**src/rtl/mem_port_arbiter.sv**
```systemverilog
`default_nettype none
// ============================================================================
// Module   : mem_port_arbiter
// Purpose  : Shares one single-port, fixed-latency memory between the cpu
//            fetch port and data port. Data has priority; fetch has a
//            starvation guard.
// Revision : 1.0 - initial release
// ============================================================================
module mem_port_arbiter #(
    parameter int ADDR_W     = 16,
    parameter int DATA_W     = 16,
    parameter int MEM_LAT    = 1,
    parameter int MAX_STREAK = 4
) (
    input  logic              clk,
    input  logic              reset,
    input  logic              if_req,
    input  logic [ADDR_W-1:0] if_addr,
    output logic [DATA_W-1:0] if_rdata,
    output logic              if_ready,
    input  logic              d_rd,
    input  logic              d_wr,
    input  logic [ADDR_W-1:0] d_addr,
    input  logic [DATA_W-1:0] d_wdata,
    output logic [DATA_W-1:0] d_rdata,
    output logic              d_ready,
    output logic              stall,
    output logic              mem_en,
    output logic              mem_we,
    output logic [ADDR_W-1:0] mem_addr,
    output logic [DATA_W-1:0] mem_wdata,
    input  logic [DATA_W-1:0] mem_rdata,
    output logic              proto_err
);

    localparam logic [3:0] c_STREAK_MAX = 4'(MAX_STREAK);
    localparam logic [2:0] c_LAT_LOAD   = 3'(MEM_LAT - 1);

    typedef enum logic [1:0] {
        S_IDLE  = 2'd0,
        S_ISSUE = 2'd1,
        S_WAIT  = 2'd2,
        S_RESP  = 2'd3
    } state_t;

    state_t              r_state;
    state_t              w_state_nxt;
    logic [3:0]          r_streak;
    logic [2:0]          r_lat_cnt;
    logic                r_sel_d;
    logic                r_is_wr;
    logic                r_mem_en;
    logic                r_mem_we;
    logic [ADDR_W-1:0]   r_mem_addr;
    logic [DATA_W-1:0]   r_mem_wdata;
    logic [DATA_W-1:0]   r_if_rdata;
    logic [DATA_W-1:0]   r_d_rdata;
    logic                r_proto_err;

    logic                w_d_req;
    logic                w_fetch_win;
    logic                w_grant;
    logic                w_capture;
    logic                w_if_ready;
    logic                w_d_ready;

    assign w_d_req     = d_rd | d_wr;
    // Fetch wins when it is alone, or when data has used up its streak.
    assign w_fetch_win = if_req & (~w_d_req | (r_streak == c_STREAK_MAX));

    always_comb begin
        w_state_nxt = r_state;
        w_grant     = 1'b0;
        w_capture   = 1'b0;
        w_if_ready  = 1'b0;
        w_d_ready   = 1'b0;
        case (r_state)
            S_IDLE: begin
                if (if_req | w_d_req) begin
                    w_grant     = 1'b1;
                    w_state_nxt = S_ISSUE;
                end
            end
            S_ISSUE: begin
                w_state_nxt = r_is_wr ? S_RESP : S_WAIT;
            end
            S_WAIT: begin
                if (r_lat_cnt == 3'd0) begin
                    w_capture   = 1'b1;
                    w_state_nxt = S_RESP;
                end
            end
            S_RESP: begin
                w_if_ready  = ~r_sel_d;
                w_d_ready   = r_sel_d;
                w_state_nxt = S_IDLE;
            end
            default: w_state_nxt = S_IDLE;
        endcase
    end

    always_ff @(posedge clk) begin
        if (reset) begin
            r_state     <= S_IDLE;
            r_streak    <= 4'd0;
            r_lat_cnt   <= 3'd0;
            r_sel_d     <= 1'b0;
            r_is_wr     <= 1'b0;
            r_mem_en    <= 1'b0;
            r_mem_we    <= 1'b0;
            r_mem_addr  <= '0;
            r_mem_wdata <= '0;
            r_if_rdata  <= '0;
            r_d_rdata   <= '0;
            r_proto_err <= 1'b0;
        end else begin
            r_state  <= w_state_nxt;
            r_mem_en <= w_grant;
            r_mem_we <= w_grant & ~w_fetch_win & d_wr;

            if (w_grant) begin
                r_sel_d    <= ~w_fetch_win;
                r_is_wr    <= ~w_fetch_win & d_wr;
                r_mem_addr <= w_fetch_win ? if_addr : d_addr;
                if (!w_fetch_win) begin
                    r_mem_wdata <= d_wdata;
                end
                // Only data grants made while fetch waits extend the streak.
                if (w_fetch_win || !if_req) begin
                    r_streak <= 4'd0;
                end else if (r_streak < c_STREAK_MAX) begin
                    r_streak <= r_streak + 4'd1;
                end
            end

            if ((r_state == S_IDLE) && d_rd && d_wr) begin
                r_proto_err <= 1'b1;
            end

            if (r_state == S_ISSUE) begin
                r_lat_cnt <= c_LAT_LOAD;
            end else if ((r_state == S_WAIT) && (r_lat_cnt != 3'd0)) begin
                r_lat_cnt <= r_lat_cnt - 3'd1;
            end

            if (w_capture) begin
                if (r_sel_d) begin
                    r_d_rdata <= mem_rdata;
                end else begin
                    r_if_rdata <= mem_rdata;
                end
            end
        end
    end

    assign if_ready  = w_if_ready;
    assign d_ready   = w_d_ready;
    // Drops in the ready cycle so the pipeline advances on that edge.
    assign stall     = (if_req & ~w_if_ready) | (w_d_req & ~w_d_ready);
    assign mem_en    = r_mem_en;
    assign mem_we    = r_mem_we;
    assign mem_addr  = r_mem_addr;
    assign mem_wdata = r_mem_wdata;
    assign if_rdata  = r_if_rdata;
    assign d_rdata   = r_d_rdata;
    assign proto_err = r_proto_err;

endmodule
`default_nettype wire

```
**config.mk**
```make
export PLATFORM = ihp-sg13g2
export DESIGN_NAME = mem_port_arbiter
export DESIGN_NICKNAME = d
export VERILOG_FILES = /design/src/rtl/mem_port_arbiter.sv
export SDC_FILE = /design/constraint.sdc
export NUM_CORES = 1
export LEC_CHECK = 0
export BUFFER_PORTS_ARGS = -buffer_cell sg13g2_buf_2
export CAP_MARGIN = 20
export CORE_UTILIZATION = 41
export DETAILED_ROUTE_END_ITERATION = 8
export PLACE_DENSITY = 0.63
export SYNTH_ARGS = -nofsm -noshare
export SYNTH_HDL_FRONTEND = slang
export SYNTH_SLANG_ARGS = --single-unit
```
**constraint.sdc**
```tcl
create_clock -name clk -period 1.5 [get_ports clk]
set_input_delay 0.375 -clock clk [delete_from_list [all_inputs] [get_ports clk]]
set_output_delay 0.375 -clock clk [all_outputs]
set_load 0.02 [all_outputs]
```
==> results of run 1 <==
==> registers in the layout, indices dropped and copies added, names as in the netlist <==
name       cells
mem_en         1
mem_we         1
proto_err      1
r_state        2
d_rdata       16
r_lat_cnt      3
if_rdata      16
mem_wdata     16
r_streak       4
r_is_wr        1
mem_addr      16
r_sel_d        1
==> tightest hold or removal path: cells and delay by family <==
kind                   cells  cell delay [ns]
buffers and inverters      1             0.07
AOI/OAI and AO/OA          1             0.04
and+or+nand+nor            1             0.03
==> placed cells by master, fill, tap and decap left out, types with 3 or more instances in the layout <==
master / netlist / layout
mux2_1: 16 / 16
buf_8: 5 / 18
dfrbpq_1: 78 / 75
tiehi: 1 / 78
a21oi_2: 22 / 22
nor2b_1: 52 / 52
nor3_1: 4 / 4
inv_1: 22 / 23
buf_2: 7 / 144
nand2_2: 21 / 22
nand3b_1: 3 / 3
nor4_1: 16 / 16
o21ai_1: 25 / 25
nor2_1: 13 / 12
dfrbpq_2: 0 / 3
nand2_1: 65 / 64
nand4_1: 19 / 19
a21oi_1: 21 / 21
buf_1: 22 / 44
nand3_1: 22 / 22
nand2b_1: 4 / 4
==> layer usage <==
layer	routed length, um	vias up
Metal1	-	2012
Metal2	9030	1613
Metal3	6980	41
Metal4	187	0
Metal5	0	-
==> worst min path at each step <==
stage | startpoint | endpoint | depth (start not counted)
floorplan | r_is_wr | r_is_wr | 2
global placement | if_rdata[4] | if_rdata[4] | 2
detailed placement | d_rdata[3] | d_rdata[3] | 2
CTS | mem_rdata[4] | if_rdata[4] | 3
global route | mem_rdata[13] | d_rdata[13] | 3
finish | mem_rdata[6] | d_rdata[6] | 3
==> kinds of logic after synthesis <==
logic type | share of synthesized area, %
xor+xnor | 0.194
mux | 3.87
buf+inv | 6.49
other cells | 0.0968
simple gates | 28.1
flops | 51.0
compound gates | 10.3
==> layout make-up <==
cell class / count / share of cell area [%]
clock buffers: 17 / 4.00
clock inverters: 2 / 0.111
inverters: 23 / 1.35
multi-input cells: 317 / 32.5
flip-flops and latches: 78 / 39.0
tie cells: 78 / 5.77
repair buffers: 191 / 17.2
==> where the power goes <==
group	switching, mW	internal (mW)
Sequential	0.0999	3.15
Combinational	0.620	0.467
Clock	0.544	0.807
==> repair_timing <==
action / in CTS / in global routing
pin swaps: 0 / 0
endpoints found under the hold margin: 0 / 0
endpoints found under the setup margin: 3 / 2
resized for setup: 3 / 3
==> per-stage QoR <==
step | instance area [sq um] | hold WS [ns] | worst slack [ns]
floorplan | 8060 | 0.275 | 0.297
global placement | 9390 | 0.285 | 0.151
detailed placement | 9390 | 0.294 | 0.101
finish | 9810 | 0.219 | 0.104
CTS | 9800 | 0.202 | 0.00469
global route | 9810 | 0.189 | 0.00635
==> run_results.csv, run 1 <==
group,metric,value,unit
sta,fin_crit,1.40,ns
clock_tree,clk_pin_slew,0.03,ns
grt,grt_pass1_wl,25400,um
sta,max_freq,0.716,GHz
clock_tree,ctsHoldBuffers,0,
critical_path,path_depth,4,
final_layout,final_util,54.9,%
sta,finalCritPeriodShare,93.0,%
routing,wl_per_cell,23.0,um
synthesis,yosys-top-cells-count,"78 x dfrbpq_1, 65 x nand2_1, 52 x nor2b_1",
sta,worst_pin_slew,0.415,ns
clock_tree,postCtsSetupBuffers,0,
final_layout,area_growth,30.8,%
floorplanning,dieArea,0.0290,sq mm
routing,post-route-drc-count,0,
final_layout,num-fill-cells,1037,
critical_path,path_delay_family,"flip-flops",
critical_path,path_max_fanout,8,
floorplanning,start_util,42.0,%
critical_path,crit_start,"r_state[0]",
clock_tree,cts_buffers,17,
grt,antenna_found_initial,0,
sta,grt_setup_unrepaired,"false",
critical_path,path_cells,"nand2_2 -> nor2_2 -> o21ai_1 -> buf_2",
routing,ant_nets,0,
grt,grt_pass1_vias,3974,
synthesis,yosys_warnings,1,
sta,drv_fanout,1,
sta,slew_viol_final,0,
clock_tree,htree_levels,4,
sta,fin_worst_skew,0.00546,ns
sta,hold_viol,0,
critical_path,r2r-end,"d_rdata[4]",
status,violations,"max-fanout violations",
clock_tree,clk_latency,0.33,ns
floorplanning,coreArea,0.0178,sq mm
critical_path,cp-end-kind,"output port",
grt,grt_use_metal4,0,%
critical_path,cp_num_buf_inv,1,
clock_tree,cts.sinks,78,
final_layout,multi_input_area,0.00319,sq mm
synthesis,synth.top_cell.area_share,51.0,%
synthesis,synth_top_area_cell,"dfrbpq_1",
synthesis,ys_ff_latch,78,
critical_path,cp-start-kind,"flop",
power_and_ir_drop,ir_drop,0.00551,V
clock_tree,cts_tree,"built",
critical_path,cp-endpoint,"stall",
placed_design,port_buffers,138,
routing,vias,3666,
sta,tns,0,ns
critical_path,cp_slowest_cell,"dfrbpq_2",
sta,slew_headroom,83.5,%
routing,drt_iter0_drc,159,
floorplanning,fp.dieW,170,um
final_layout,drive_gt1_share,31.2,%
critical_path,crit_required,1.12,ns
grt,grt.busiest_layer,"Metal2",
synthesis,synth_area_leaders,"dfrbpq_1 51%, nand2_1 6.3%, nor2b_1 6.3%",
sta,finalSetupViolCount,0,
grt,metal3_usage,12.0,%
routing,first_pass_iters,4,
synthesis,ys_seq_area_share,51.0,%
critical_path,critical_path_arrival,1.02,ns
power_and_ir_drop,finalPower,5.68,mW
power_and_ir_drop,p_leak,550,nW
placed_design,dp_hpwl,13300,um
floorplanning,io_pins,139,
synthesis,syn_area_per_cell,16.5,sq um
critical_path,ff2ff_path_depth,5,
floorplanning,num_rows,35,
grt,grt-ovfl-total,0,
placed_design,gp_congestion,0.527,
power_and_ir_drop,powerDensity,580,mW/mm^2
floorplanning,die_h,170,um
floorplanning,tapCellCount,0,
synthesis,syn_inst,454,
synthesis,synth_area,0.00750,sq mm
placed_design,placedCellCount,687,
synthesis,synth_flop_cell,"dfrbpq_1",
grt,grt_use_metal2,19.6,%
flow_run,drv_cap,0,
routing,avgViaCountPerCell,5.19,
critical_path,crit-reg2reg-launch,"r_lat_cnt[2]",
final_layout,instances_no_fill,706,
grt,groute.usage.overall,7.69,%
clock_tree,clock-root-buffer,"buf_4",
synthesis,yosysUniqueCellTypes,34,
final_layout,nets,775,
routing,wirelength,16200,um
hold_path,hold_path.class,"in -> reg",
final_layout,n_antenna_cell,0,
synthesis,yosysMostFrequentCell,"dfrbpq_1",
final_layout,regArea,0.00383,sq mm
critical_path,r2r_slack,0.30,ns
critical_path,crit_type,"reg -> out",
grt,grt_max_degree,17,
status,run_status,"finished, violations left",
critical_path,cpPeakStageDelay,0.25,ns
clock_tree,clockBufferDepth,2,
(Power assumes the default switching activity.)
==> run 2: changes to the inputs <==
--- a/config.mk
+++ b/config.mk
@@ -5,7 +5,7 @@
 export SDC_FILE = /design/constraint.sdc
 export NUM_CORES = 1
 export LEC_CHECK = 0
-export BUFFER_PORTS_ARGS = -buffer_cell sg13g2_buf_2
+export BUFFER_PORTS_ARGS = -buffer_cell sg13g2_buf_4
 export CAP_MARGIN = 20
 export CORE_UTILIZATION = 41
 export DETAILED_ROUTE_END_ITERATION = 8
==> run_results.csv, run 2 (synthesis results as in run 1) <==
group,metric,value,unit
critical_path,cp_num_buf_inv,2,
clock_tree,clock-root-buffer,"buf_4",
critical_path,crit_type,"reg -> out",
grt,groute.usage.overall,7.91,%
placed_design,gp_congestion,0.511,
final_layout,final_common_cell,"buf_4",
grt,grt-ovfl-total,0,
sta,fin_worst_skew,0.00757,ns
sta,max_freq,0.728,GHz
critical_path,crit-reg2reg-launch,"r_state[0]",
routing,ant_nets,0,
routing,avgViaCountPerCell,5.09,
clock_tree,cts.sinks,78,
grt,grt_max_degree,17,
clock_tree,clk_latency,0.34,ns
critical_path,crit_start,"r_sel_d",
final_layout,area_growth,40.5,%
final_layout,nets,776,
floorplanning,io_pins,139,
power_and_ir_drop,switching_share,21.9,%
floorplanning,die_h,170,um
power_and_ir_drop,powerDensity,550,mW/mm^2
sta,slew_viol_final,0,
critical_path,path_cells,"inv_2 -> nor2_2 -> o21ai_1 -> buf_4",
critical_path,cpPeakStageDelay,0.23,ns
routing,wl_per_cell,23.3,um
critical_path,path_delay_family,"flip-flops",
sta,hold_viol,0,
power_and_ir_drop,ir_drop,0.00936,V
hold_path,hp-start,"mem_rdata[10]",
final_layout,drive_gt1_share,30.4,%
power_and_ir_drop,clockPowerShare,23.3,%
floorplanning,dieArea,0.0290,sq mm
clock_tree,postCtsSetupBuffers,0,
sta,tns,0,ns
routing,wirelength,16500,um
flow_run,drv_cap,0,
critical_path,path_max_fanout,6,
critical_path,crit_required,1.12,ns
routing,vias,3598,
grt,grt_pass1_vias,4029,
placed_design,dp_hpwl,13700,um
routing,post-route-drc-count,0,
clock_tree,cts_buffers,17,
placed_design,port_buffers,138,
clock_tree,htree_levels,4,
floorplanning,coreArea,0.0178,sq mm
power_and_ir_drop,p_switching,1.27,mW
clock_tree,clk_pin_slew,0.03,ns
sta,finalSetupViolCount,0,
critical_path,cp-end-kind,"output port",
clock_tree,cts_resized,0,
critical_path,critical_path_arrival,1.00,ns
clock_tree,ctsHoldBuffers,0,
routing,drt_iter0_drc,137,
critical_path,cp_slowest_cell,"dfrbpq_1",
sta,drv_fanout,1,
sta,setup_slack,0.127,ns
sta,finalCritPeriodShare,91.6,%
grt,antenna_found_initial,0,
grt,grt_pass1_wl,26000,um
floorplanning,num_rows,35,
sta,grt_setup_unrepaired,"false",
clock_tree,clockBufferDepth,2,
floorplanning,fp.dieW,170,um
sta,holdWs,0.208,ns
power_and_ir_drop,pwr-share-comb,20.7,%
final_layout,n_antenna_cell,0,
placed_design,place_ws,0.111,ns
status,violations,"max-fanout violations",
clock_tree,cts_tree,"built",
power_and_ir_drop,finalPower,5.80,mW
hold_path,hold_path.class,"in -> reg",
critical_path,cp-start-kind,"flop",
floorplanning,start_util,42.0,%
status,run_status,"finished, violations left",
sta,slew_headroom,86.7,%
power_and_ir_drop,p_leak,518,nW
sta,worst_pin_slew,0.334,ns
power_and_ir_drop,p_int,4.53,mW
floorplanning,tapCellCount,0,
power_and_ir_drop,sequentialPowerShare,56.0,%
routing,first_pass_iters,4,
final_layout,mostFrequentLayoutCells,"139 x buf_4, 78 x dfrbpq_1, 78 x tiehi, 64 x nand2_1, 52 x nor2b_1",
sta,fin_crit,1.37,ns
-- run 2: cell types whose count changed in the layout (fill, tap and decap cells not counted) --
cell / before / now
buf_1: 44 / 47
dfrbpq_1: 75 / 78
buf_4: 2 / 139
buf_8: 18 / 17
dfrbpq_2: 3 / 0
buf_2: 144 / 6
-- run 2: area by class of cell --
type / instances / area, sq um
clock buffers: 17 / 392
inverters: 23 / 132
clock inverters: 2 / 10.9
fillers: 1011 / 7310
flip-flops and latches: 78 / 3820
tie cells: 78 / 566
repair buffers: 192 / 2420
multi-input cells: 317 / 3190
-- run 2: final timing paths --
check	slack [ns]	to	cells after the start
worst max-delay path	0.13	stall	4
worst min-delay path	0.21	d_rdata[10]	3
worst max register to register	0.27	d_rdata[13]	6
worst min register to register	0.30	d_rdata[0]	2
-- run 2: per-stage QoR --
| stage | instances | instance area (sq um) | utilization [%] |
|---|---|---|---|
| floorplan | 531 | 8060 | - |
| global placement | 688 | 10100 | 56.7 |
| detailed placement | 688 | 10100 | 56.7 |
| CTS | 707 | 10500 | 59.0 |
| global route | 707 | 10500 | 59.0 |
| finish | 707 | 10500 | 59.0 |
-- run 2: power by group through the flow --
stage / sequential, mW / combinational, mW / clock (mW)
CTS: 3.25 / 1.21 / 1.39
finish: 3.25 / 1.20 / 1.35
detailed placement: 3.28 / 1.21 / 0
global placement: 3.27 / 1.19 / 0
global route: 3.27 / 1.31 / 1.48
floorplan: 3.36 / 0.607 / 0
-- run 2: routing by layer --
layer | wire (um) | share of wire, % | GRT usage (%) | vias up
Metal2 | 9210 | 56 | 20.3 | 1530
Metal4 | 185 | 1.1 | 0 | 0
Metal5 | 0 | 0 | 0 | -
Metal3 | 7090 | 43 | 12.2 | 47
Metal1 | - | - | - | 2021
-- run 2: worst reg2reg max path, stage delays in order (launching register included) --
cell and delay, ns:
dfrbpq_1 0.22, buf_1 0.18, inv_1 0.14, nand4_1 0.23
buf_1 0.20, nand2_1 0.09, a21oi_2 0.06
